The PDK used here is ASAP7 with modified .lib files: the timing, capacitance and power values were changed, while the .lef, .gds and wire RC files are unchanged. All results below are for the modified .lib, and differ from what the original PDK gives.

### config.mk
export PLATFORM = asap7
export DESIGN_NAME = ram_dump
export DESIGN_NICKNAME = d
export VERILOG_FILES = /design/src/rtl/ram_dump.sv
export SDC_FILE = /design/constraint.sdc
export NUM_CORES = 1
export LEC_CHECK = 0
export BUFFER_PORTS_ARGS = -buffer_cell BUFx2_ASAP7_75t_R
export CORE_ASPECT_RATIO = 1.5
export CORE_MARGIN = 2.5
export CORE_UTILIZATION = 30
export CORNER = TC
export CTS_BUF_LIST = BUFx8_ASAP7_75t_R
export CTS_CLUSTER_SIZE = 12
export DETAILED_ROUTE_END_ITERATION = 16
export PLACE_DENSITY_LB_ADDON = 0.25
export SLEW_MARGIN = 25
export SYNTH_ARGS = -nofsm -noshare
export SYNTH_HDL_FRONTEND = slang
export SYNTH_SLANG_ARGS = --single-unit
export TC_NLDM_LIB_FILES = /design/modified/asap7sc7p5t_AO_RVT_TT_nldm_211120.lib /design/modified/asap7sc7p5t_INVBUF_RVT_TT_nldm_220122.lib /design/modified/asap7sc7p5t_OA_RVT_TT_nldm_211120.lib /design/modified/asap7sc7p5t_SIMPLE_RVT_TT_nldm_211120.lib /design/modified/asap7sc7p5t_SEQ_RVT_TT_nldm_220123.lib
### constraint.sdc
# times in ps, capacitances in fF
create_clock -name clock -period 240 [get_ports clock]
set_clock_uncertainty 10 [all_clocks]
set_input_delay 24 -clock clock [delete_from_list [all_inputs] [get_ports clock]]
set_output_delay 24 -clock clock [all_outputs]
set_load 5 [all_outputs]
### src/rtl/ram_dump.sv
// Streams a full BRAM image out over a valid/ready port, one word per READ/WAIT/SEND pass.
// Define RAM_DUMP_CHECKSUM_EN to append a modulo-2^NB_DATA sum of all words as a final beat.

// state | meaning
// IDLE  | waiting for in_start while the logging BRAM reports full
// READ  | present current address to the BRAM
// WAIT  | BRAM output valid, capture it into the output register
// SEND  | offer the captured word until the consumer accepts it
// CSUM  | offer the running sum (checksum build only)
// DONE  | one-cycle completion pulse, rewind the address
module ram_dump #(
    parameter int NB_DATA = 16,
    parameter int NB_ADDR = 10
) (
    input  logic               clock,
    input  logic               cpu_reset,
    input  logic               in_start,
    input  logic               in_full_from_ram,
    input  logic [NB_DATA-1:0] in_data_from_ram,
    output logic [NB_ADDR-1:0] out_ram_read_addr,
    output logic [NB_DATA-1:0] out_data,
    output logic               out_valid,
    input  logic               in_ready,
    output logic               out_busy,
    output logic               out_done
);

    typedef enum logic [2:0] {
        ST_IDLE,
        ST_READ,
        ST_WAIT,
        ST_SEND,
`ifdef RAM_DUMP_CHECKSUM_EN
        ST_CSUM,
`endif
        ST_DONE
    } state_t;

    state_t             r_state;
    state_t             w_next_state;
    logic [NB_ADDR-1:0] r_addr;
    logic [NB_ADDR-1:0] w_next_addr;
    logic [NB_DATA-1:0] r_data;
    logic [NB_DATA-1:0] w_next_data;
    logic               w_last;

    assign w_last = &r_addr;

`ifdef RAM_DUMP_CHECKSUM_EN
    logic [NB_DATA-1:0] r_sum;
    logic [NB_DATA-1:0] w_next_sum;

    always_ff @(posedge clock or posedge cpu_reset) begin
        if (cpu_reset) begin
            r_sum <= '0;
        end else begin
            r_sum <= w_next_sum;
        end
    end

    // Sum restarts only when a new dump is accepted, and grows on each data transfer.
    always_comb begin
        w_next_sum = r_sum;
        if (r_state == ST_IDLE && in_start && in_full_from_ram) begin
            w_next_sum = '0;
        end else if (r_state == ST_SEND && in_ready) begin
            w_next_sum = r_sum + r_data;
        end
    end
`endif

    always_ff @(posedge clock or posedge cpu_reset) begin
        if (cpu_reset) begin
            r_state <= ST_IDLE;
            r_addr  <= '0;
            r_data  <= '0;
        end else begin
            r_state <= w_next_state;
            r_addr  <= w_next_addr;
            r_data  <= w_next_data;
        end
    end

    always_comb begin
        w_next_state = r_state;
        w_next_addr  = r_addr;
        w_next_data  = r_data;
        case (r_state)
            ST_IDLE: begin
                if (in_start && in_full_from_ram) begin
                    w_next_state = ST_READ;
                end
            end
            ST_READ: begin
                w_next_state = ST_WAIT;
            end
            ST_WAIT: begin
                w_next_data  = in_data_from_ram;
                w_next_state = ST_SEND;
            end
            ST_SEND: begin
                if (in_ready) begin
                    w_next_addr = r_addr + 1'b1;
                    if (w_last) begin
`ifdef RAM_DUMP_CHECKSUM_EN
                        w_next_state = ST_CSUM;
`else
                        w_next_state = ST_DONE;
`endif
                    end else begin
                        w_next_state = ST_READ;
                    end
                end
            end
`ifdef RAM_DUMP_CHECKSUM_EN
            ST_CSUM: begin
                if (in_ready) begin
                    w_next_state = ST_DONE;
                end
            end
`endif
            ST_DONE: begin
                w_next_addr  = '0;
                w_next_state = ST_IDLE;
            end
            default: begin
                w_next_addr  = '0;
                w_next_state = ST_IDLE;
            end
        endcase
    end

    assign out_ram_read_addr = r_addr;
    assign out_busy          = (r_state != ST_IDLE);
    assign out_done          = (r_state == ST_DONE);

`ifdef RAM_DUMP_CHECKSUM_EN
    assign out_valid = (r_state == ST_SEND) || (r_state == ST_CSUM);
    assign out_data  = (r_state == ST_CSUM) ? r_sum : r_data;
`else
    assign out_valid = (r_state == ST_SEND);
    assign out_data  = r_data;
`endif

endmodule

### asap7_excerpts/config.mk
# From asap7/config.mk (excerpt)
# The design's config.mk overrides what is set with ?=.
export DONT_USE_CELLS          = *x1p*_ASAP7* *xp*_ASAP7*
export DONT_USE_CELLS          += SDF* ICG*
export MIN_ROUTING_LAYER       ?= M2
export MIN_CLK_ROUTING_LAYER   ?= M4
export MAX_ROUTING_LAYER       ?= M7
### asap7_excerpts/tech.lef
# From asap7/lef/asap7_tech_1x_201209.lef (excerpt)
LAYER M1
  TYPE ROUTING ;
  DIRECTION VERTICAL ;
  PITCH 0.036 ;
  WIDTH 0.018 ;
END M1
LAYER M2
  TYPE ROUTING ;
  DIRECTION HORIZONTAL ;
  WIDTH 0.018 ;
  PITCH 0.045 0.036 ;
END M2
LAYER M3
  TYPE ROUTING ;
  DIRECTION VERTICAL ;
  PITCH 0.036 ;
  WIDTH 0.018 ;
END M3
LAYER M4
  TYPE ROUTING ;
  DIRECTION HORIZONTAL ;
  PITCH 0.048 ;
  WIDTH 0.024 ;
END M4
LAYER M5
  TYPE ROUTING ;
  DIRECTION VERTICAL ;
  PITCH 0.048 ;
  WIDTH 0.024 ;
END M5
LAYER M6
  TYPE ROUTING ;
  DIRECTION HORIZONTAL ;
  PITCH 0.064 ;
  WIDTH 0.032 ;
END M6
LAYER M7
  TYPE ROUTING ;
  DIRECTION VERTICAL ;
  PITCH 0.064 ;
  WIDTH 0.032 ;
  TYPE ROUTING ;
  DIRECTION VERTICAL ;
END M7
# From asap7/lef/asap7sc7p5t_28_R_1x_220121a.lef (excerpt)
SITE asap7sc7p5t
  CLASS CORE ;
  SIZE 0.054 BY 0.270 ;
END asap7sc7p5t
### asap7_excerpts/setRC.tcl
# From asap7/setRC.tcl (excerpt)
# Resistance in kohm and capacitance in fF, per um of wire. Final timing uses extracted values instead.
set_layer_rc -layer M2 -resistance 4.62311E-02 -capacitance 1.84542E-01
set_layer_rc -layer M3 -resistance 3.63251E-02 -capacitance 1.53955E-01
set_layer_rc -layer M4 -resistance 2.03083E-02 -capacitance 1.89434E-01
set_layer_rc -layer M5 -resistance 1.93005E-02 -capacitance 1.71593E-01
set_layer_rc -layer M6 -resistance 1.18619E-02 -capacitance 1.76146E-01
set_layer_rc -layer M7 -resistance 1.25311E-02 -capacitance 1.47030E-01
set_wire_rc -signal -resistance 3.23151E-02 -capacitance 1.73323E-01
set_wire_rc -clock -resistance 5.13971E-02 -capacitance 1.44549E-01
### asap7_excerpts/modified/cells.lib
/* modified .lib (not the original values) */
/* An excerpt, not the whole library; the values are the modified ones that the flow read. Cells:
   for some kinds of gate, the type with the most total area after synthesis (run 1). Some cells of
   the worst setup path after synthesis (run 1) are included. Some of that path's arcs have their
   delay table, with only the index points near the path's slews and loads. Further tables are
   examples, with their first few index points only. All files have the units and conditions of the
   first. Other cells, attributes and tables are omitted. */
/* /design/modified/asap7sc7p5t_AO_RVT_TT_nldm_211120.lib (modified) */
library (asap7sc7p5t_AO_RVT_TT_nldm_211120) {
  delay_model : table_lookup;
  capacitive_load_unit (1,ff);
  leakage_power_unit : "1pW";
  time_unit : "1ps";
  voltage_unit : "1V";
  input_threshold_pct_fall : 50;
  input_threshold_pct_rise : 50;
  nom_voltage : 0.7;
  output_threshold_pct_fall : 50;
  output_threshold_pct_rise : 50;
  slew_lower_threshold_pct_fall : 10;
  slew_lower_threshold_pct_rise : 10;
  slew_upper_threshold_pct_fall : 90;
  slew_upper_threshold_pct_rise : 90;
  lu_table_template (delay_template_7x7_x1) {
    variable_1 : input_net_transition;
    variable_2 : total_output_net_capacitance;
  }
  cell (AO21x1_ASAP7_75t_R) {
    area : 0.08748;
    leakage_power () {
      value : 63.0932;
    }
    pin (Y) {
      direction : output;
      function : "(A1 * A2) + (B)";
      timing () {
        related_pin : "A1";
        timing_sense : positive_unate;
        timing_type : combinational;
        cell_rise (delay_template_7x7_x1) {
          index_1 ("5, 10, 20");
          index_2 ("0.72, 1.44, 2.88");
          values ( \
            "17.8382, 21.3394, 27.7014", \
            "19.0235, 22.523, 28.8792", \
            "21.2007, 24.7039, 31.0731" \
          );
        }
      }
    }
    pin (A1) {
      direction : input;
      capacitance : 0.44482;
    }
    pin (A2) {
      direction : input;
      capacitance : 0.456016;
    }
    pin (B) {
      direction : input;
      capacitance : 0.45659;
    }
  }
}
/* /design/modified/asap7sc7p5t_INVBUF_RVT_TT_nldm_220122.lib (modified) */
library (asap7sc7p5t_INVBUF_RVT_TT_nldm_211120) {
  lu_table_template (delay_template_7x7_x1) {
    variable_1 : input_net_transition;
    variable_2 : total_output_net_capacitance;
  }
  cell (BUFx6f_ASAP7_75t_R) {
    area : 0.1458;
    leakage_power () {
      value : 155.523;
    }
    pin (Y) {
      direction : output;
      function : "A";
      timing () {
        related_pin : "A";
        timing_sense : positive_unate;
        timing_type : combinational;
        cell_fall (delay_template_7x7_x1) {
          index_1 ("10, 20");
          index_2 ("2.88, 5.76");
          values ( \
            "21.223, 23.9234", \
            "25.5125, 28.1747" \
          );
        }
      }
    }
    pin (A) {
      direction : input;
      capacitance : 0.854038;
    }
  }
  cell (INVx1_ASAP7_75t_R) {
    area : 0.04374;
    leakage_power () {
      value : 35.2996;
    }
    pin (Y) {
      direction : output;
      function : "!A";
      timing () {
        related_pin : "A";
        timing_sense : negative_unate;
        timing_type : combinational;
        cell_rise (delay_template_7x7_x1) {
          index_1 ("5, 10");
          index_2 ("0.72, 1.44, 2.88");
          values ( \
            "10.5679, 15.0571, 23.8305", \
            "13.31, 17.7723, 26.4887" \
          );
        }
      }
    }
    pin (A) {
      direction : input;
      capacitance : 0.446348;
    }
  }
}
/* /design/modified/asap7sc7p5t_OA_RVT_TT_nldm_211120.lib (modified) */
library (asap7sc7p5t_OA_RVT_TT_nldm_211120) {
  lu_table_template (delay_template_7x7_x1) {
    variable_1 : input_net_transition;
    variable_2 : total_output_net_capacitance;
  }
  power_lut_template (power_template_7x7_x1) {
    variable_1 : input_transition_time;
    variable_2 : total_output_net_capacitance;
  }
  cell (OA21x2_ASAP7_75t_R) {
    area : 0.10206;
    leakage_power () {
      value : 106.693;
    }
    pin (Y) {
      direction : output;
      function : "(A1 * B) + (A2 * B)";
      timing () {
        related_pin : "A1";
        timing_sense : positive_unate;
        timing_type : combinational;
        cell_rise (delay_template_7x7_x1) {
          index_1 ("5, 10");
          index_2 ("1.44, 2.88, 5.76");
          values ( \
            "22.0866, 25.9483, 32.6509", \
            "23.6792, 27.5382, 34.2325" \
          );
        }
      }
      internal_power () {
        related_pin : "B";
        when : "(!A1 * A2)";
        rise_power (power_template_7x7_x1) {
          index_1 ("5, 10");
          index_2 ("1.44, 2.88");
          values ( \
            "0.114993, 0.12055", \
            "0.112542, 0.117931" \
          );
        }
      }
    }
    pin (A1) {
      direction : input;
      capacitance : 0.538043;
    }
    pin (A2) {
      direction : input;
      capacitance : 0.567344;
    }
    pin (B) {
      direction : input;
      capacitance : 0.555474;
    }
  }
}
/* /design/modified/asap7sc7p5t_SIMPLE_RVT_TT_nldm_211120.lib (modified) */
library (asap7sc7p5t_SIMPLE_RVT_TT_nldm_211120) {
  lu_table_template (delay_template_7x7_x1) {
    variable_1 : input_net_transition;
    variable_2 : total_output_net_capacitance;
  }
  power_lut_template (power_template_7x7_x1) {
    variable_1 : input_transition_time;
    variable_2 : total_output_net_capacitance;
  }
  cell (AND3x1_ASAP7_75t_R) {
    area : 0.08748;
    leakage_power () {
      value : 76.5776;
    }
    pin (Y) {
      direction : output;
      function : "(A * B * C)";
      timing () {
        related_pin : "A";
        timing_sense : positive_unate;
        timing_type : combinational;
        cell_rise (delay_template_7x7_x1) {
          index_1 ("5, 10");
          index_2 ("0.72, 1.44");
          values ( \
            "21.6842, 25.4287", \
            "22.967, 26.7584" \
          );
        }
      }
    }
    pin (A) {
      direction : input;
      capacitance : 0.489497;
    }
    pin (B) {
      direction : input;
      capacitance : 0.459002;
    }
    pin (C) {
      direction : input;
      capacitance : 0.458401;
    }
  }
  cell (NAND2x1_ASAP7_75t_R) {
    area : 0.08748;
    leakage_power () {
      value : 62.0401;
    }
    pin (Y) {
      direction : output;
      function : "(!A) + (!B)";
      timing () {
        related_pin : "A";
        timing_sense : negative_unate;
        timing_type : combinational;
        cell_rise (delay_template_7x7_x1) {
          index_1 ("5, 10");
          index_2 ("0.72, 1.44, 2.88");
          values ( \
            "10.2733, 13.2079, 18.9316", \
            "11.9716, 15.0025, 20.707" \
          );
        }
      }
      internal_power () {
        related_pin : "B";
        rise_power (power_template_7x7_x1) {
          index_1 ("5, 10, 20");
          index_2 ("0.72, 1.44, 2.88");
          values ( \
            "0.14736, 0.153222, 0.15797", \
            "0.141563, 0.146156, 0.151468", \
            "0.135828, 0.139322, 0.144616" \
          );
        }
      }
    }
    pin (A) {
      direction : input;
      capacitance : 1.00008;
    }
    pin (B) {
      direction : input;
      capacitance : 1.00023;
    }
  }
  cell (NOR2x1_ASAP7_75t_R) {
    area : 0.08748;
    leakage_power () {
      value : 54.1614;
    }
    pin (Y) {
      direction : output;
      function : "(!A * !B)";
    }
    pin (A) {
      direction : input;
      capacitance : 0.811102;
    }
    pin (B) {
      direction : input;
      capacitance : 0.823916;
    }
  }
  cell (NOR3x2_ASAP7_75t_R) {
    area : 0.2916;
    pin (Y) {
      direction : output;
      function : "(!A * !B * !C)";
      timing () {
        related_pin : "C";
        timing_sense : negative_unate;
        timing_type : combinational;
        cell_rise (delay_template_7x7_x1) {
          index_1 ("20, 40");
          index_2 ("1.44, 2.88");
          values ( \
            "24.9561, 29.6946", \
            "29.6932, 35.0576" \
          );
        }
      }
    }
    pin (A) {
      direction : input;
      capacitance : 2.15691;
    }
    pin (B) {
      direction : input;
      capacitance : 2.10935;
    }
    pin (C) {
      direction : input;
      capacitance : 1.94585;
    }
  }
  cell (OR2x2_ASAP7_75t_R) {
    area : 0.08748;
    pin (Y) {
      direction : output;
      function : "(A) + (B)";
      timing () {
        related_pin : "B";
        timing_sense : positive_unate;
        timing_type : combinational;
        cell_fall (delay_template_7x7_x1) {
          index_1 ("10, 20, 40");
          index_2 ("1.44, 2.88");
          values ( \
            "24.5807, 28.073", \
            "27.8681, 31.361", \
            "33.9314, 37.4767" \
          );
        }
      }
    }
    pin (A) {
      direction : input;
      capacitance : 0.385105;
    }
    pin (B) {
      direction : input;
      capacitance : 0.395781;
    }
  }
  cell (OR3x1_ASAP7_75t_R) {
    area : 0.08748;
    leakage_power () {
      value : 63.2234;
    }
    pin (Y) {
      direction : output;
      function : "(A) + (B) + (C)";
      timing () {
        related_pin : "A";
        timing_sense : positive_unate;
        timing_type : combinational;
        cell_fall (delay_template_7x7_x1) {
          index_1 ("20, 40, 80");
          index_2 ("0.72, 1.44");
          values ( \
            "30.249, 33.9078", \
            "35.8307, 39.5721", \
            "44.1622, 47.9926" \
          );
        }
      }
    }
    pin (A) {
      direction : input;
      capacitance : 0.449547;
    }
    pin (B) {
      direction : input;
      capacitance : 0.420327;
    }
    pin (C) {
      direction : input;
      capacitance : 0.420544;
    }
  }
  cell (OR4x1_ASAP7_75t_R) {
    area : 0.10206;
    pin (Y) {
      direction : output;
      function : "(A) + (B) + (C) + (D)";
      timing () {
        related_pin : "C";
        timing_sense : positive_unate;
        timing_type : combinational;
        cell_fall (delay_template_7x7_x1) {
          index_1 ("10, 20");
          index_2 ("0.72, 1.44, 2.88");
          values ( \
            "37.7625, 41.9147, 48.6536", \
            "39.8246, 43.9922, 50.7129" \
          );
        }
      }
    }
    pin (A) {
      direction : input;
      capacitance : 0.453093;
    }
    pin (B) {
      direction : input;
      capacitance : 0.41941;
    }
    pin (C) {
      direction : input;
      capacitance : 0.416311;
    }
    pin (D) {
      direction : input;
      capacitance : 0.431096;
    }
  }
  cell (TIEHIx1_ASAP7_75t_R) {
    area : 0.04374;
    leakage_power () {
      value : 0.438416;
    }
    pin (H) {
      direction : output;
      function : "1";
    }
  }
  cell (XNOR2x2_ASAP7_75t_R) {
    area : 0.16038;
    leakage_power () {
      value : 127.73;
    }
    pin (Y) {
      direction : output;
      function : "(A * B) + (!A * !B)";
      timing () {
        related_pin : "A";
        timing_sense : positive_unate;
        timing_type : combinational;
        when : "B";
        cell_rise (delay_template_7x7_x1) {
          index_1 ("5, 10, 20");
          index_2 ("1.44, 2.88");
          values ( \
            "19.6628, 22.9812", \
            "20.6995, 24.0175", \
            "22.7182, 26.0251" \
          );
        }
      }
    }
    pin (A) {
      direction : input;
      capacitance : 0.690585;
    }
    pin (B) {
      direction : input;
      capacitance : 0.667647;
    }
  }
}
/* /design/modified/asap7sc7p5t_SEQ_RVT_TT_nldm_220123.lib (modified) */
library (asap7sc7p5t_SEQ_RVT_TT_nldm_220123) {
  lu_table_template (delay_template_7x7) {
    variable_1 : input_net_transition;
    variable_2 : total_output_net_capacitance;
  }
  power_lut_template (passive_power_template_7x1) {
    variable_1 : input_transition_time;
  }
  cell (DFFASRHQNx1_ASAP7_75t_R) {
    area : 0.37908;
    leakage_power () {
      value : 109.651;
    }
    pin (QN) {
      direction : output;
      function : "IQN";
      timing () {
        related_pin : "CLK";
        timing_sense : non_unate;
        timing_type : rising_edge;
        cell_fall (delay_template_7x7) {
          index_1 ("5, 10");
          index_2 ("1.44, 2.88, 5.76");
          values ( \
            "68.0156, 78.6428, 94.355", \
            "70.0337, 80.6661, 96.3782" \
          );
        }
      }
    }
    pin (CLK) {
      direction : input;
      capacitance : 0.421238;
      internal_power () {
        when : "(!D * !RESETN * !SETN * !QN)";
        rise_power (passive_power_template_7x1) {
          index_1 ("5, 10");
          values ( \
            "0.205601, 0.203363" \
          );
        }
      }
    }
    pin (D) {
      direction : input;
      capacitance : 0.511128;
    }
    pin (RESETN) {
      direction : input;
      capacitance : 0.673209;
    }
    pin (SETN) {
      direction : input;
      capacitance : 0.9823;
    }
    ff (IQN,IQNN) {
      clear : "!SETN";
      clocked_on : "CLK";
      next_state : "!D";
      preset : "!RESETN";
    }
  }
}
# results with the modified .lib
**Cells and area after synthesis (run 1), for the excerpt's cell types**

Instances and area:

| cell type | count | area of all instances (µm²) |
|---|---|---|
| DFFASRHQNx1 | 29 | 10.993 |
| OA21x2 | 23 | 2.347 |
| NAND2x1 | 17 | 1.487 |
| INVx1 | 30 | 1.312 |
| BUFx6f | 4 | 0.583 |
| AND3x1 | 6 | 0.525 |
| OR3x1 | 6 | 0.525 |
| AO21x1 | 5 | 0.437 |
| NOR2x1 | 4 | 0.350 |
| OR4x1 | 3 | 0.306 |
| NOR3x2 | 1 | 0.292 |
| OR2x2 | 3 | 0.262 |
| XNOR2x2 | 1 | 0.160 |
| TIEHIx1 | 1 | 0.044 |
| other types (8) | 17 | 1.735 |
| all cells | 150 | 21.360 |

**Slew, load and delay along the worst setup path after synthesis (run 1)**

OpenSTA, ideal clock, no wires.

- Path type: reg2reg
- Launch clock arrival: 0.0 ps

Arc by arc:

| cell type | arc | edges | input transition (ps) | output load (fF) | arc delay (ps) |
|---|---|---|---|---|---|
| DFFASRHQNx1 | CLK to QN | rise to fall | 0.0 | 2.19 | 71.6 |
| OR3x1 | A to Y | fall to fall | 38.9 | 0.85 | 36.2 |
| BUFx6f | A to Y | fall to fall | 13.8 | 4.35 | 24.2 |
| OR2x2 | B to Y | fall to fall | 11.6 | 1.49 | 25.2 |
| OR4x1 | C to Y | fall to fall | 11.6 | 2.51 | 47.3 |
| NOR3x2 | C to Y | fall to rise | 26.9 | 0.51 | 23.4 |

- Arrival: 227.9 ps
- Data required time: 199.1 ps
- Setup slack: -28.8 ps

# results with the modified .lib
==> report_table.html, run 1 <==
<table>
<tr><th>Metric</th><th>Value</th></tr>
<tr><th colspan="2">Timing</th></tr>
<tr><td>Post-layout worst setup margin</td><td>-30.8 ps</td></tr>
<tr><td>Share of the cycle needed by the critical path after routing</td><td>1.13</td></tr>
<tr><td>Hold violation count in the final report</td><td>0</td></tr>
<tr><td>Relative slew margins</td><td>0.834</td></tr>
<tr><td>Setup repair after global routing missed its margin</td><td>true</td></tr>
<tr><td>Actual transition at the worst max-transition pin</td><td>53.0 ps</td></tr>
<tr><td>Fmax</td><td>3.69 GHz</td></tr>
<tr><td>Setup_tns</td><td>-599 ps</td></tr>
<tr><td>Pins Over Slew Limit</td><td>0</td></tr>
<tr><td>Post-layout min period</td><td>271 ps</td></tr>
<tr><td>Final setup viols</td><td>30</td></tr>
<tr><th colspan="2">Synthesis</th></tr>
<tr><td>Post-synth design cell area</td><td>21.4 um2</td></tr>
<tr><td>Total of flip-flops plus latches after synthesis</td><td>29</td></tr>
<tr><td>Cell count after synthesis</td><td>150</td></tr>
<tr><td>Number of different library cells in the post-synthesis netlist</td><td>22</td></tr>
<tr><td>Sequential share of the synthesized area</td><td>0.515</td></tr>
<tr><td>Synthesized area divided by synthesized cell count</td><td>0.142 um2</td></tr>
<tr><td>Count of warnings emitted by yosys</td><td>1</td></tr>
<tr><th colspan="2">Routing</th></tr>
<tr><td>Iter 0 DRT Violations</td><td>50</td></tr>
<tr><td>Routed wire length per instance</td><td>1.54 um</td></tr>
<tr><td>Remaining antenna violation count</td><td>0</td></tr>
<tr><td>Vias</td><td>1725</td></tr>
<tr><td>Final routed wirelength across all metal layers</td><td>535 um</td></tr>
<tr><td>DRC</td><td>0</td></tr>
<tr><td>Iteration count of the initial detailed-routing pass</td><td>4</td></tr>
<tr><td>Number of vias per cell</td><td>4.96</td></tr>
<tr><th colspan="2">Worst setup path</th></tr>
<tr><td>Crit end category</td><td>primary output</td></tr>
<tr><td>Arrival time of the worst setup path</td><td>237 ps</td></tr>
<tr><td>Beginning of the critical path</td><td>r_state[2]$_DFFE_PP0P_</td></tr>
<tr><td>Cell repeated most along the worst path</td><td>BUFx6f</td></tr>
<tr><td>Cell Chain, Critical Path</td><td>INVx2 -&gt; BUFx6f -&gt; AND3x1 -&gt; BUFx6f</td></tr>
<tr><td>Largest fanout on the critical path</td><td>3</td></tr>
<tr><td>Data required time of the worst path</td><td>206 ps</td></tr>
<tr><td>Worst reg2reg startpoint</td><td>r_state[0]$_DFFE_PP0P_</td></tr>
<tr><td>Max stage delay on crit path</td><td>84 ps</td></tr>
<tr><td>Path type of the worst setup path</td><td>register to primary output</td></tr>
<tr><td>Crit path launch type</td><td>register</td></tr>
<tr><td>Critical-path cell with the highest stage delay</td><td>DFFASRHQNx1</td></tr>
<tr><th colspan="2">Global route</th></tr>
<tr><td>GRT Total Usage</td><td>0.0363</td></tr>
<tr><td>Pin count of the biggest net entering global routing</td><td>30</td></tr>
<tr><td>Via count of the first global-routing pass</td><td>1683</td></tr>
<tr><td>Residual overflow from global routing</td><td>0</td></tr>
<tr><td>First-pass GRT wire length</td><td>835 um</td></tr>
<tr><th colspan="2">Worst hold path</th></tr>
<tr><td>Min-Delay Startpoint</td><td>in_data_from_ram[7]</td></tr>
<tr><td>Hold Crit Class</td><td>input port to register</td></tr>
<tr><th colspan="2">Layout</th></tr>
<tr><td>Area overhead of the layout relative to synthesis</td><td>62.2%</td></tr>
<tr><td>Number of filler instances in the final layout</td><td>386</td></tr>
<tr><td>Fraction of layout cells with a size suffix above 1</td><td>0.533</td></tr>
<tr><td>Antenna Diode Count</td><td>0</td></tr>
<tr><td>Final-stage net count</td><td>294</td></tr>
<tr><td>Final Instance Count excl. Fillers</td><td>348</td></tr>
<tr><td>Final core occ</td><td>0.510</td></tr>
<tr><th colspan="2">Clock network</th></tr>
<tr><td>Clock slew at the register clock pins of the worst setup and hold paths</td><td>16 ps</td></tr>
<tr><td>Clock Root Buffer</td><td>BUFx8</td></tr>
<tr><td>Clock tree from TritonCTS</td><td>done</td></tr>
<tr><td>Htree depth</td><td>2</td></tr>
<tr><td>Number of sinks driven by the clock tree</td><td>29</td></tr>
<tr><td>Worst-skew pair later-pin latency</td><td>55 ps</td></tr>
<tr><td>Number of buffers created by CTS</td><td>5</td></tr>
<tr><td>Maximum clock path buffer count</td><td>2</td></tr>
<tr><th colspan="2">Place</th></tr>
<tr><td>Gp weighted congestion</td><td>0.522</td></tr>
<tr><td>Number of buffer cells added on primary ports</td><td>49</td></tr>
<tr><td>Placed Cells</td><td>312</td></tr>
<tr><td>Setup WS pre-CTS</td><td>-23.0 ps</td></tr>
<tr><td>Dpl hpwl</td><td>405 um</td></tr>
<tr><th colspan="2">Die</th></tr>
<tr><td>Number of standard-cell rows in the floorplan</td><td>37</td></tr>
<tr><td>Core footprint</td><td>68.0 um2</td></tr>
<tr><td>Die H</td><td>15.3 um</td></tr>
<tr><td>Full die area</td><td>182 um2</td></tr>
<tr><td>Starting density of the core</td><td>0.314</td></tr>
<tr><td>Number of I/O pins</td><td>50</td></tr>
<tr><td>Width of the die</td><td>11.9 um</td></tr>
<tr><th colspan="2">Job</th></tr>
<tr><td>Max Cap Viol</td><td>0</td></tr>
<tr><th colspan="2">Power</th></tr>
<tr><td>Total design power</td><td>791 uW</td></tr>
<tr><td>Static leakage</td><td>0.0135 uW</td></tr>
<tr><td>Cell area power density</td><td>22800 nW/um2</td></tr>
<tr><td>Peak supply drop</td><td>4540 uV</td></tr>
<tr><th colspan="2">Run status</th></tr>
<tr><td>Outcome</td><td>complete, but fails checks</td></tr>
<tr><td>Failing checks</td><td>negative setup slack</td></tr>
</table>
## worst max-delay path: cells and delay by family (launching register included)
kind | cells | cell delay (ps)
buffers and inverters | 3 | 72
and+or+nand+nor | 1 | 25
DFF | 1 | 84
## stage by stage
stage / cell area (um2) / hold WS (ps)
floorplan: 22.8 / 24.0
global placement: 30.3 / 43.9
detailed placement: 30.3 / 44.1
finish: 34.6 / 3.97
global route: 34.6 / 2.24
CTS: 34.0 / 3.15
## state kept, by name, indices dropped and copies added, names as in the netlist
signal / cells
out_data: 16
out_ram_read_addr: 10
r_state: 3
## final cells by class
cell class | instances | area, um2 | share of cell area
tie cells | 29 | 1.27 | 0.0366
multi-input cells | 81 | 8.30 | 0.239
inverters | 32 | 1.50 | 0.0434
clock buffers | 5 | 0.875 | 0.0253
well taps | 74 | 2.16 | 0.0623
repair buffers | 95 | 9.36 | 0.270
clock inverters | 3 | 0.190 | 0.00547
flip-flops and latches | 29 | 11.0 | 0.317
## cells in the mapped netlist
| master | n | area (um2) |
|---|---|---|
| BUFx2 | 1 | 0.0729 |
| AO21x1 | 5 | 0.437 |
| XNOR2x2 | 1 | 0.160 |
| AOI211x1 | 1 | 0.175 |
| OAI21x1 | 3 | 0.350 |
| NOR3x2 | 1 | 0.292 |
| DFFASRHQNx1 | 29 | 11.0 |
| NOR2x1 | 4 | 0.350 |
| INVx2 | 2 | 0.117 |
| TIEHIx1 | 1 | 0.0437 |
| OR2x2 | 3 | 0.262 |
| NAND2x1 | 17 | 1.49 |
| OR5x1 | 1 | 0.117 |
| INVx1 | 30 | 1.31 |
| BUFx6f | 4 | 0.583 |
| AND3x1 | 6 | 0.525 |
| OA21x2 | 23 | 2.35 |
| BUFx3 | 3 | 0.262 |
| AND2x2 | 2 | 0.175 |
| OR4x1 | 3 | 0.306 |
| OR3x1 | 6 | 0.525 |
| OA211x2 | 4 | 0.467 |
## placed cells by master (no fill, tap or decap), types with 4 or more instances in the layout
| cell | instances |
|---|---|
| BUFx2 | 60 |
| BUFx8 | 5 |
| INVx1 | 26 |
| BUFx6f | 27 |
| OR3x1 | 6 |
| DFFASRHQNx1 | 29 |
| INVx2 | 7 |
| OA211x2 | 4 |
| OA21x2 | 24 |
| AO21x1 | 4 |
| BUFx3 | 6 |
| AND3x1 | 6 |
| TIEHIx1 | 29 |
| NAND2x1 | 17 |
## cell families after synthesis
logic type	synth area share
flip-flops	0.515
buffers and inverters	0.110
XOR/XNOR	0.00751
other	0.00205
AND/OR/NAND/NOR	0.189
AO/OA/AOI/OAI	0.177
## path summary, 6_finish.rpt
path                                       endpoint  slack, ps  cells past startpoint
max                                        out_done        -31                      4
min                         out_data[7]$_DFFE_PP0P_          4                      3
max in group asynchronous  out_data[14]$_DFFE_PP0P_        191                      4
min in group asynchronous   out_data[6]$_DFFE_PP0P_          8                      4
min reg2reg                 out_data[4]$_DFFE_PP0P_         67                      2
max reg2reg                 out_data[1]$_DFFE_PP0P_        -28                      6
## repair_timing
action | 4_1_cts | 5_1_grt
gates cloned | 2 | 1
endpoints found under the hold margin | 46 | 0
hold buffers | 18 | 0
setup buffers | 4 | 3
setup endpoints to repair | 35 | 36
resized for setup | 18 | 6
pin swaps | 8 | 7
## where the power goes
part | internal [uW] | total [uW] | switching, uW
registers | 171 | 207 | 36.0
logic | 216 | 473 | 257
clock network | 64.4 | 112 | 47.4
total | 451 | 791 | 340
## metal layers
| layer | up-vias | track usage | part of all wire | wire length (um) |
|---|---|---|---|---|
| M2 | 914 | 0.0730 | 0.36 | 191 |
| M4 | 23 | 0.0242 | 0.14 | 76 |
| M7 | - | 0 | 0 | 0 |
| M5 | 0 | 0.0128 | 0.045 | 24 |
| M3 | 99 | 0.0683 | 0.45 | 242 |
| M1 | 689 | - | - | - |
| M6 | 0 | 0 | 0 | 0 |
Note: power is estimated with default switching activity, not from simulation.
==> run 2, diff against run 1 <==
PLACE_DENSITY = 0.65   (was unset)
PLACE_DENSITY_LB_ADDON = unset   (was 0.25)
# results with the modified .lib
==> report_table.html, run 2 (synthesis gave the netlist of run 1 again) <==
<table>
<tr><th>Metric</th><th>Value</th></tr>
<tr><th colspan="2">Run status</th></tr>
<tr><td>Outcome</td><td>complete, but fails checks</td></tr>
<tr><td>Failing checks</td><td>negative setup slack</td></tr>
<tr><th colspan="2">Die</th></tr>
<tr><td>Width of the die</td><td>11.9 um (unchanged)</td></tr>
<tr><td>Die H</td><td>15.3 um (unchanged)</td></tr>
<tr><td>Core footprint</td><td>68.0 um2 (unchanged)</td></tr>
<tr><td>Number of I/O pins</td><td>50 (unchanged)</td></tr>
<tr><td>Starting density of the core</td><td>0.314 (unchanged)</td></tr>
<tr><td>Full die area</td><td>182 um2 (unchanged)</td></tr>
<tr><td>Number of standard-cell rows in the floorplan</td><td>37 (unchanged)</td></tr>
<tr><th colspan="2">Layout</th></tr>
<tr><td>Area overhead of the layout relative to synthesis</td><td>64.4%</td></tr>
<tr><td>Footprint of the flip-flops and latches</td><td>11.0 um2 (unchanged)</td></tr>
<tr><td>Number of filler instances in the final layout</td><td>363 (-6.0%)</td></tr>
<tr><td>Flip-flop count of the largest register, all copies and words added</td><td>16 (unchanged)</td></tr>
<tr><td>Final-stage net count</td><td>291 (-1.0%)</td></tr>
<tr><td>Antenna Diode Count</td><td>0 (unchanged)</td></tr>
<tr><td>Most common library cell in the layout ignoring fill and taps</td><td>BUFx2</td></tr>
<tr><td>Final Instance Count excl. Fillers</td><td>345 (-0.86%)</td></tr>
<tr><td>Fraction of layout cells with a size suffix above 1</td><td>0.583 (+0.0502)</td></tr>
<tr><td>Combined area of the multi-input logic cells</td><td>8.79 um2 (+6.0%)</td></tr>
<tr><td>Leading cell types in the layout, fill and taps excluded</td><td>57 x BUFx2, 29 x BUFx6f, 29 x DFFASRHQNx1, 29 x TIEHIx1</td></tr>
<tr><th colspan="2">Worst setup path</th></tr>
<tr><td>Crit end category</td><td>primary output</td></tr>
<tr><td>Path type of the worst setup path</td><td>register to primary output</td></tr>
<tr><td>FF-to-FF End</td><td>out_data[1]$_DFFE_PP0P_</td></tr>
<tr><td>Data required time of the worst path</td><td>206 ps (about the same)</td></tr>
<tr><td>Number of cells on the worst reg-to-reg path</td><td>6 (unchanged)</td></tr>
<tr><td>Slack of the worst reg-to-reg path</td><td>-29 ps (about the same)</td></tr>
<tr><td>Worst reg2reg startpoint</td><td>r_state[2]$_DFFE_PP0P_</td></tr>
<tr><td>Crit path launch type</td><td>register</td></tr>
<tr><td>Arrival time of the worst setup path</td><td>239 ps (+2 ps)</td></tr>
<tr><td>Largest fanout on the critical path</td><td>4 (+1)</td></tr>
<tr><th colspan="2">Clock network</th></tr>
<tr><td>Number of sinks driven by the clock tree</td><td>29 (unchanged)</td></tr>
<tr><td>Number of buffers created by CTS</td><td>5 (unchanged)</td></tr>
<tr><td>Clock Root Buffer</td><td>BUFx8</td></tr>
<tr><td>Maximum clock path buffer count</td><td>2 (unchanged)</td></tr>
<tr><td>Clock slew at the register clock pins of the worst setup and hold paths</td><td>16 ps (about the same)</td></tr>
<tr><td>Clock tree from TritonCTS</td><td>done</td></tr>
<tr><td>Htree depth</td><td>2 (unchanged)</td></tr>
<tr><td>Worst-skew pair later-pin latency</td><td>55 ps (about the same)</td></tr>
<tr><th colspan="2">Power</th></tr>
<tr><td>Total design power</td><td>821 uW (+3.8%)</td></tr>
<tr><td>Net switching power of the design</td><td>360 uW (+5.9%)</td></tr>
<tr><td>Static leakage</td><td>0.0139 uW (+2.6%)</td></tr>
<tr><td>Peak supply drop</td><td>4060 uV (-11%)</td></tr>
<tr><td>Cell area power density</td><td>23400 nW/um2 (+2.4%)</td></tr>
<tr><td>Net switching fraction of the power</td><td>0.439 (+0.00885)</td></tr>
<tr><td>Fraction of power consumed by the clock network</td><td>0.141 (about the same)</td></tr>
<tr><td>Share of power burned in combinational logic</td><td>0.596 (about the same)</td></tr>
<tr><td>Design internal power</td><td>461 uW (+2.2%)</td></tr>
<tr><td>Power share of the sequential group</td><td>0.263 (+0.002)</td></tr>
<tr><th colspan="2">Worst hold path</th></tr>
<tr><td>Number of cells on the worst hold path</td><td>3 (unchanged)</td></tr>
<tr><td>Min-Delay Startpoint</td><td>in_data_from_ram[8]</td></tr>
<tr><td>Hold Crit Class</td><td>input port to register</td></tr>
<tr><td>Hold Path Sink</td><td>out_data[8]$_DFFE_PP0P_</td></tr>
<tr><th colspan="2">Routing</th></tr>
<tr><td>Routed wire length per instance</td><td>1.57 um (+1.8%)</td></tr>
<tr><td>Final routed wirelength across all metal layers</td><td>540 um (+0.93%)</td></tr>
<tr><td>Number of vias per cell</td><td>4.92 (-0.71%)</td></tr>
<tr><td>Iteration count of the initial detailed-routing pass</td><td>3 (-1)</td></tr>
<tr><td>Vias</td><td>1698 (-1.6%)</td></tr>
<tr><td>Iter 0 DRT Violations</td><td>47 (-6.0%)</td></tr>
<tr><td>Remaining antenna violation count</td><td>0 (unchanged)</td></tr>
<tr><td>DRC</td><td>0 (unchanged)</td></tr>
<tr><th colspan="2">Timing</th></tr>
<tr><td>Fmax</td><td>3.66 GHz (-0.90%)</td></tr>
<tr><td>Final setup viols</td><td>29 (-3.3%)</td></tr>
<tr><td>Pins Over Slew Limit</td><td>0 (unchanged)</td></tr>
<tr><td>Post-layout worst setup margin</td><td>-33.3 ps (-2.47 ps)</td></tr>
<tr><td>Share of the cycle needed by the critical path after routing</td><td>1.14 (+0.0103)</td></tr>
<tr><td>Actual transition at the worst max-transition pin</td><td>64.5 ps (+11.5 ps)</td></tr>
<tr><td>Post-layout min period</td><td>273 ps (+2.47 ps)</td></tr>
<tr><td>Relative slew margins</td><td>0.798 (-0.0360)</td></tr>
<tr><td>Setup repair after global routing missed its margin</td><td>true</td></tr>
<tr><td>Hold violation count in the final report</td><td>0 (unchanged)</td></tr>
<tr><th colspan="2">Global route</th></tr>
<tr><td>Residual overflow from global routing</td><td>0 (unchanged)</td></tr>
<tr><td>Most crowded layer after global routing</td><td>M2</td></tr>
<tr><td>Via count of the first global-routing pass</td><td>1661 (-1.3%)</td></tr>
<tr><td>Pin count of the biggest net entering global routing</td><td>30 (unchanged)</td></tr>
<tr><td>First-pass GRT wire length</td><td>843 um (+0.96%)</td></tr>
<tr><td>Global-route M2 utilization</td><td>0.0711 (-0.00192)</td></tr>
<tr><td>GRT Total Usage</td><td>0.0369 (+0.000674)</td></tr>
<tr><td>GR M3 Demand/Resource</td><td>0.0705 (+0.00217)</td></tr>
<tr><td>GRT M4 Usage</td><td>0.0233 (-0.000896)</td></tr>
<tr><th colspan="2">Place</th></tr>
<tr><td>Dpl hpwl</td><td>392 um (-3.1%)</td></tr>
<tr><td>Gp weighted congestion</td><td>0.522 (unchanged)</td></tr>
<tr><td>Placed Cells</td><td>309 (-0.96%)</td></tr>
<tr><td>Number of buffer cells added on primary ports</td><td>49 (unchanged)</td></tr>
<tr><th colspan="2">Job</th></tr>
<tr><td>Max Cap Viol</td><td>0 (unchanged)</td></tr>
</table>
-- run 2: layer usage --
metal / up-vias / wire length, um
M7: - / 0
M6: 0 / 0
M5: 0 / 31
M4: 27 / 66
M3: 83 / 250
M2: 907 / 191
M1: 681 / -
-- run 2: stage by stage --
step                      cell area [um2]  setup TNS (ps)  hold slack (ps)  worst slack, ps   util
after detailed placement             29.9            -195             44.2            -18.6  0.440
after global placement               29.9            -155             44.0            -16.8  0.440
final                                35.1            -577             3.47            -33.3  0.517
after CTS                            34.2            -579             2.45            -33.2  0.503
after floorplan                      22.8            -332             24.0            -28.4      -
after global routing                 35.1            -790             1.65            -40.8  0.517
-- run 2: power groups by stage --
stage                     logic (uW)  registers [uW]  clock network (uW)
final                            490             216                 115
after global placement           419             210                   0
after floorplan                  304             211                   0
after CTS                        474             216                 119
after global routing             518             220                 125
after detailed placement         421             211                   0
-- run 2: layout make-up --
cell class	count	share of cell area
clock buffers	5	0.0249
repair buffers	93	0.262
multi-input cells	80	0.250
tie cells	29	0.0361
clock inverters	3	0.00706
well taps	74	0.0615
flip-flops and latches	29	0.313
inverters	32	0.0453
-- run 2: timing repair --
item	4_1_cts	5_1_grt
setup buffers	4	4
pin swaps	13	7
hold buffers	18	0
endpoints found under the hold margin	46	0
resized for setup	31	19
gates cloned	3	0
endpoints found under the setup margin	35	37
-- run 2: worst max-delay path: stages, from the launching register on --
cell         delay [ps]
DFFASRHQNx1          87
BUFx6f               36
NOR2x2               15
AND2x2               23
BUFx6f               23
-- run 2: how the worst max path moves through the flow --
stage | from | end | slack, ps | cells after the start
floorplan | out_ram_read_addr[0]$_DFFE_PP0P_ | r_state[2]$_DFFE_PP0P_ | -28 | 5
global placement | r_state[0]$_DFFE_PP0P_ | out_ram_read_addr[6]$_DFFE_PP0P_ | -17 | 4
detailed placement | r_state[0]$_DFFE_PP0P_ | out_ram_read_addr[6]$_DFFE_PP0P_ | -19 | 4
CTS | r_state[0]$_DFFE_PP0P_ | out_valid | -33 | 4
global route | r_state[0]$_DFFE_PP0P_ | out_valid | -41 | 4
finish | r_state[0]$_DFFE_PP0P_ | out_valid | -33 | 4
==> run 3, diff against run 2 <==
ABC_AREA = 1   (was unset)
# results with the modified .lib
==> report_table.html, run 3 <==
<table>
<tr><th>Metric</th><th>Value</th></tr>
<tr><th colspan="2">Run status</th></tr>
<tr><td>Outcome</td><td>complete, but fails checks</td></tr>
<tr><td>Failing checks</td><td>negative setup slack</td></tr>
<tr><th colspan="2">Layout</th></tr>
<tr><td>Flip-flop count of the largest register, all copies and words added</td><td>16 (unchanged)</td></tr>
<tr><td>Combined area of the multi-input logic cells</td><td>9.11 um2 (+3.6%)</td></tr>
<tr><td>Final-stage net count</td><td>311 (+6.9%)</td></tr>
<tr><td>Most common library cell in the layout ignoring fill and taps</td><td>BUFx2</td></tr>
<tr><td>Number of filler instances in the final layout</td><td>362 (-0.28%)</td></tr>
<tr><td>Final core occ</td><td>0.553 (+0.0368)</td></tr>
<tr><td>Area overhead of the layout relative to synthesis</td><td>74.6%</td></tr>
<tr><td>Footprint of the flip-flops and latches</td><td>11.0 um2 (unchanged)</td></tr>
<tr><td>Fraction of layout cells with a size suffix above 1</td><td>0.498 (-0.0847)</td></tr>
<tr><td>Leading cell types in the layout, fill and taps excluded</td><td>59 x BUFx2, 40 x BUFx6f, 29 x DFFASRHQNx1, 29 x TIEHIx1, 22 x AND3x1</td></tr>
<tr><td>Final Instance Count excl. Fillers</td><td>365 (+5.8%)</td></tr>
<tr><td>Antenna Diode Count</td><td>0 (unchanged)</td></tr>
<tr><th colspan="2">Global route</th></tr>
<tr><td>Most crowded layer after global routing</td><td>M3</td></tr>
<tr><td>Pin count of the biggest net entering global routing</td><td>30 (unchanged)</td></tr>
<tr><td>GRT Total Usage</td><td>0.0380 (+0.00111)</td></tr>
<tr><td>GRT M4 Usage</td><td>0.0198 (-0.00353)</td></tr>
<tr><td>Via count of the first global-routing pass</td><td>1810 (+9.0%)</td></tr>
<tr><td>First-pass GRT wire length</td><td>898 um (+6.5%)</td></tr>
<tr><td>Residual overflow from global routing</td><td>0 (unchanged)</td></tr>
<tr><td>GR M3 Demand/Resource</td><td>0.0796 (+0.00907)</td></tr>
<tr><td>Global-route M2 utilization</td><td>0.0711 (about the same)</td></tr>
<tr><th colspan="2">Power</th></tr>
<tr><td>Net switching fraction of the power</td><td>0.422 (-0.0170)</td></tr>
<tr><td>Fraction of power consumed by the clock network</td><td>0.132 (-0.009)</td></tr>
<tr><td>Net switching power of the design</td><td>355 uW (-1.5%)</td></tr>
<tr><td>Share of power burned in combinational logic</td><td>0.647 (+0.051)</td></tr>
<tr><td>Total design power</td><td>842 uW (+2.5%)</td></tr>
<tr><td>Cell area power density</td><td>22200 nW/um2 (-5.1%)</td></tr>
<tr><td>Static leakage</td><td>0.0167 uW (+20%)</td></tr>
<tr><td>Design internal power</td><td>487 uW (+5.6%)</td></tr>
<tr><td>Peak supply drop</td><td>4600 uV (+13%)</td></tr>
<tr><td>Power share of the sequential group</td><td>0.221 (-0.042)</td></tr>
<tr><th colspan="2">Routing</th></tr>
<tr><td>DRC</td><td>0 (unchanged)</td></tr>
<tr><td>Routed wire length per instance</td><td>1.56 um (about the same)</td></tr>
<tr><td>Final routed wirelength across all metal layers</td><td>571 um (+5.7%)</td></tr>
<tr><td>Number of vias per cell</td><td>4.83 (-1.9%)</td></tr>
<tr><td>Vias</td><td>1762 (+3.8%)</td></tr>
<tr><td>Iteration count of the initial detailed-routing pass</td><td>3 (unchanged)</td></tr>
<tr><td>Remaining antenna violation count</td><td>0 (unchanged)</td></tr>
<tr><td>Iter 0 DRT Violations</td><td>24 (-49%)</td></tr>
<tr><th colspan="2">Synthesis</th></tr>
<tr><td>Cell count after synthesis</td><td>154 (+2.7%)</td></tr>
<tr><td>Synthesized area divided by synthesized cell count</td><td>0.141 um2 (-1.0%)</td></tr>
<tr><td>Number of different library cells in the post-synthesis netlist</td><td>23 (+4.5%)</td></tr>
<tr><td>Share of flip-flops with an asynchronous set or reset after synthesis</td><td>1.00 (unchanged)</td></tr>
<tr><td>Proportion of netlist area held by the largest area contributor</td><td>0.506 (-0.00830)</td></tr>
<tr><td>Sequential share of the synthesized area</td><td>0.506 (-0.00830)</td></tr>
<tr><td>Prevailing post-synth register cell</td><td>DFFASRHQNx1</td></tr>
<tr><td>Total of flip-flops plus latches after synthesis</td><td>29 (unchanged)</td></tr>
<tr><td>Post-synth design cell area</td><td>21.7 um2 (+1.6%)</td></tr>
<tr><td>Cell type contributing the most total cell area after synthesis</td><td>DFFASRHQNx1</td></tr>
<tr><td>Count of warnings emitted by yosys</td><td>1 (unchanged)</td></tr>
<tr><td>Most instantiated cells after synthesis</td><td>29 x DFFASRHQNx1, 29 x INVx1, 22 x AND3x1</td></tr>
<tr><td>Ranking of synthesized cells by area</td><td>DFFASRHQNx1 51%, AND3x1 8.9%, AO21x1 7.7%, INVx1 5.8%, NAND2x1 4.8%</td></tr>
<tr><th colspan="2">Timing</th></tr>
<tr><td>Fmax</td><td>3.67 GHz (+0.26%)</td></tr>
<tr><td>Hold violation count in the final report</td><td>0 (unchanged)</td></tr>
<tr><td>Relative slew margins</td><td>0.819 (+0.0204)</td></tr>
<tr><td>Post-layout worst setup margin</td><td>-32.6 ps (+0.706 ps)</td></tr>
<tr><td>Pins Over Slew Limit</td><td>0 (unchanged)</td></tr>
<tr><td>Post-layout min period</td><td>273 ps (-0.706 ps)</td></tr>
<tr><td>Share of the cycle needed by the critical path after routing</td><td>1.14 (-0.00294)</td></tr>
<tr><td>WHS</td><td>0.296 ps (-3.18 ps)</td></tr>
<tr><td>Setup repair after global routing missed its margin</td><td>true</td></tr>
<tr><td>Actual transition at the worst max-transition pin</td><td>58.0 ps (-6.54 ps)</td></tr>
<tr><td>Final setup viols</td><td>31 (+6.9%)</td></tr>
<tr><th colspan="2">Worst setup path</th></tr>
<tr><td>Beginning of the critical path</td><td>r_state[0]$_DFFE_PP0P_</td></tr>
<tr><td>Path type of the worst setup path</td><td>register to primary output</td></tr>
<tr><td>Arrival time of the worst setup path</td><td>239 ps (about the same)</td></tr>
<tr><td>Worst reg2reg startpoint</td><td>r_state[0]$_DFFE_PP0P_</td></tr>
<tr><td>Crit path launch type</td><td>register</td></tr>
<tr><td>Largest fanout on the critical path</td><td>4 (unchanged)</td></tr>
<tr><td>Data required time of the worst path</td><td>206 ps (about the same)</td></tr>
<tr><td>Crit end category</td><td>primary output</td></tr>
<tr><th colspan="2">Clock network</th></tr>
<tr><td>Htree depth</td><td>2 (unchanged)</td></tr>
<tr><td>Worst-skew pair later-pin latency</td><td>54 ps (about the same)</td></tr>
<tr><td>Number of buffers created by CTS</td><td>5 (unchanged)</td></tr>
<tr><td>Number of sinks driven by the clock tree</td><td>29 (unchanged)</td></tr>
<tr><td>Clock tree from TritonCTS</td><td>done</td></tr>
<tr><td>Maximum clock path buffer count</td><td>2 (unchanged)</td></tr>
<tr><td>Clock Root Buffer</td><td>BUFx8</td></tr>
<tr><td>Clock slew at the register clock pins of the worst setup and hold paths</td><td>15 ps (about the same)</td></tr>
<tr><th colspan="2">Job</th></tr>
<tr><td>Max Cap Viol</td><td>0 (unchanged)</td></tr>
<tr><th colspan="2">Die</th></tr>
<tr><td>Starting density of the core</td><td>0.317 (+0.00264)</td></tr>
<tr><td>Number of I/O pins</td><td>50 (unchanged)</td></tr>
<tr><td>Number of standard-cell rows in the floorplan</td><td>37 (unchanged)</td></tr>
<tr><td>Die H</td><td>15.4 um (+0.55%)</td></tr>
<tr><td>Full die area</td><td>184 um2 (+1.0%)</td></tr>
<tr><td>Width of the die</td><td>11.9 um (+0.47%)</td></tr>
<tr><td>Core footprint</td><td>68.5 um2 (+0.79%)</td></tr>
<tr><th colspan="2">Worst hold path</th></tr>
<tr><td>Hold Crit Class</td><td>input port to register</td></tr>
<tr><td>Min-Delay Startpoint</td><td>in_full_from_ram</td></tr>
<tr><th colspan="2">Place</th></tr>
<tr><td>Setup WS pre-CTS</td><td>-19.7 ps (-1.11 ps)</td></tr>
<tr><td>Number of buffer cells added on primary ports</td><td>49 (unchanged)</td></tr>
<tr><td>Dpl hpwl</td><td>423 um (+8.0%)</td></tr>
<tr><td>Gp weighted congestion</td><td>0.510 (-2.4%)</td></tr>
<tr><td>Placed Cells</td><td>320 (+3.6%)</td></tr>
</table>
run 3: cell count changes after synthesis, sizes merged, moves of 3 or more:
cell,previous run,this run
OR2,3,0
OA211,4,0
NAND2,17,12
NOR2,4,10
OR4,3,0
OR3,6,0
OA21,23,1
BUF,8,5
AO21,5,19
AOI21,0,6
AND3,6,22
AND2,2,6
run 3: stage by stage:
| stage | TNS, ps | instance area [um2] |
|---|---|---|
| 6_report | -416 | 37.9 |
| 2_1_floorplan | -363 | 23.2 |
| 5_1_grt | -613 | 37.9 |
| 3_5_place_dp | -161 | 31.1 |
| 4_1_cts | -464 | 36.8 |
| 3_3_place_gp | -95.7 | 31.1 |
run 3: logic make-up (layout without fill, tap and decap cells):
kind of cell | Yosys count | count (layout) | share of synthesized area
AOI/OAI and AO/OA | 33 | 33 | 0.156
other | 1 | 29 | 0.00201
xor gates and xnor gates | 1 | 1 | 0.00739
buffers and inverters | 37 | 146 | 0.0987
and+or+nand+nor | 53 | 53 | 0.229
DFF | 29 | 29 | 0.506
run 3: worst max-delay path, cell delays in order (launching register included):
cell         delay, ps
DFFASRHQNx1         79
NOR2x2              30
AND2x2              29
BUFx6f              23
BUFx12f             22
run 3: worst paths after layout:
path	end	slack (ps)	cells after the start
min in group asynchronous	out_data[13]$_DFFE_PP0P_	8	4
worst max register to register	out_ram_read_addr[0]$_DFFE_PP0P_	-32	7
worst min-delay path	r_state[0]$_DFFE_PP0P_	0.3	4
max in group asynchronous	out_data[9]$_DFFE_PP0P_	186	4
worst min register to register	out_ram_read_addr[5]$_DFFE_PP0P_	70	1
worst max-delay path	out_valid	-33	4
run 3: power by group through the flow:
stage          Clock, uW  Combinational (uW)  Sequential (uW)
2_1_floorplan          0                 290              186
3_3_place_gp           0                 430              188
3_5_place_dp           0                 432              189
4_1_cts              114                 517              187
5_1_grt              118                 573              189
6_report             111                 545              186
run 3: final cells by class:
| type | count | share of cell area |
|---|---|---|
| repair buffers | 106 | 0.303 |
| inverters | 32 | 0.0485 |
| flip-flops and latches | 29 | 0.290 |
| clock buffers | 5 | 0.0231 |
| multi-input cells | 87 | 0.240 |
| tie cells | 29 | 0.0335 |
| well taps | 74 | 0.0569 |
| clock inverters | 3 | 0.00500 |
run 3: timing repair:
item	CTS	global route
setup buffers	11	4
hold buffers	20	0
setup endpoints to repair	41	39
pin swaps	25	6
gates cloned	2	0
endpoints found under the hold margin	47	0
gates resized for setup	43	18
run 3: layer usage:
| layer | routed length [um] | part of all wire |
|---|---|---|
| M7 | 0 | 0 |
| M6 | 0 | 0 |
| M5 | 25 | 0.044 |
| M4 | 61 | 0.11 |
| M3 | 284 | 0.50 |
| M2 | 200 | 0.35 |
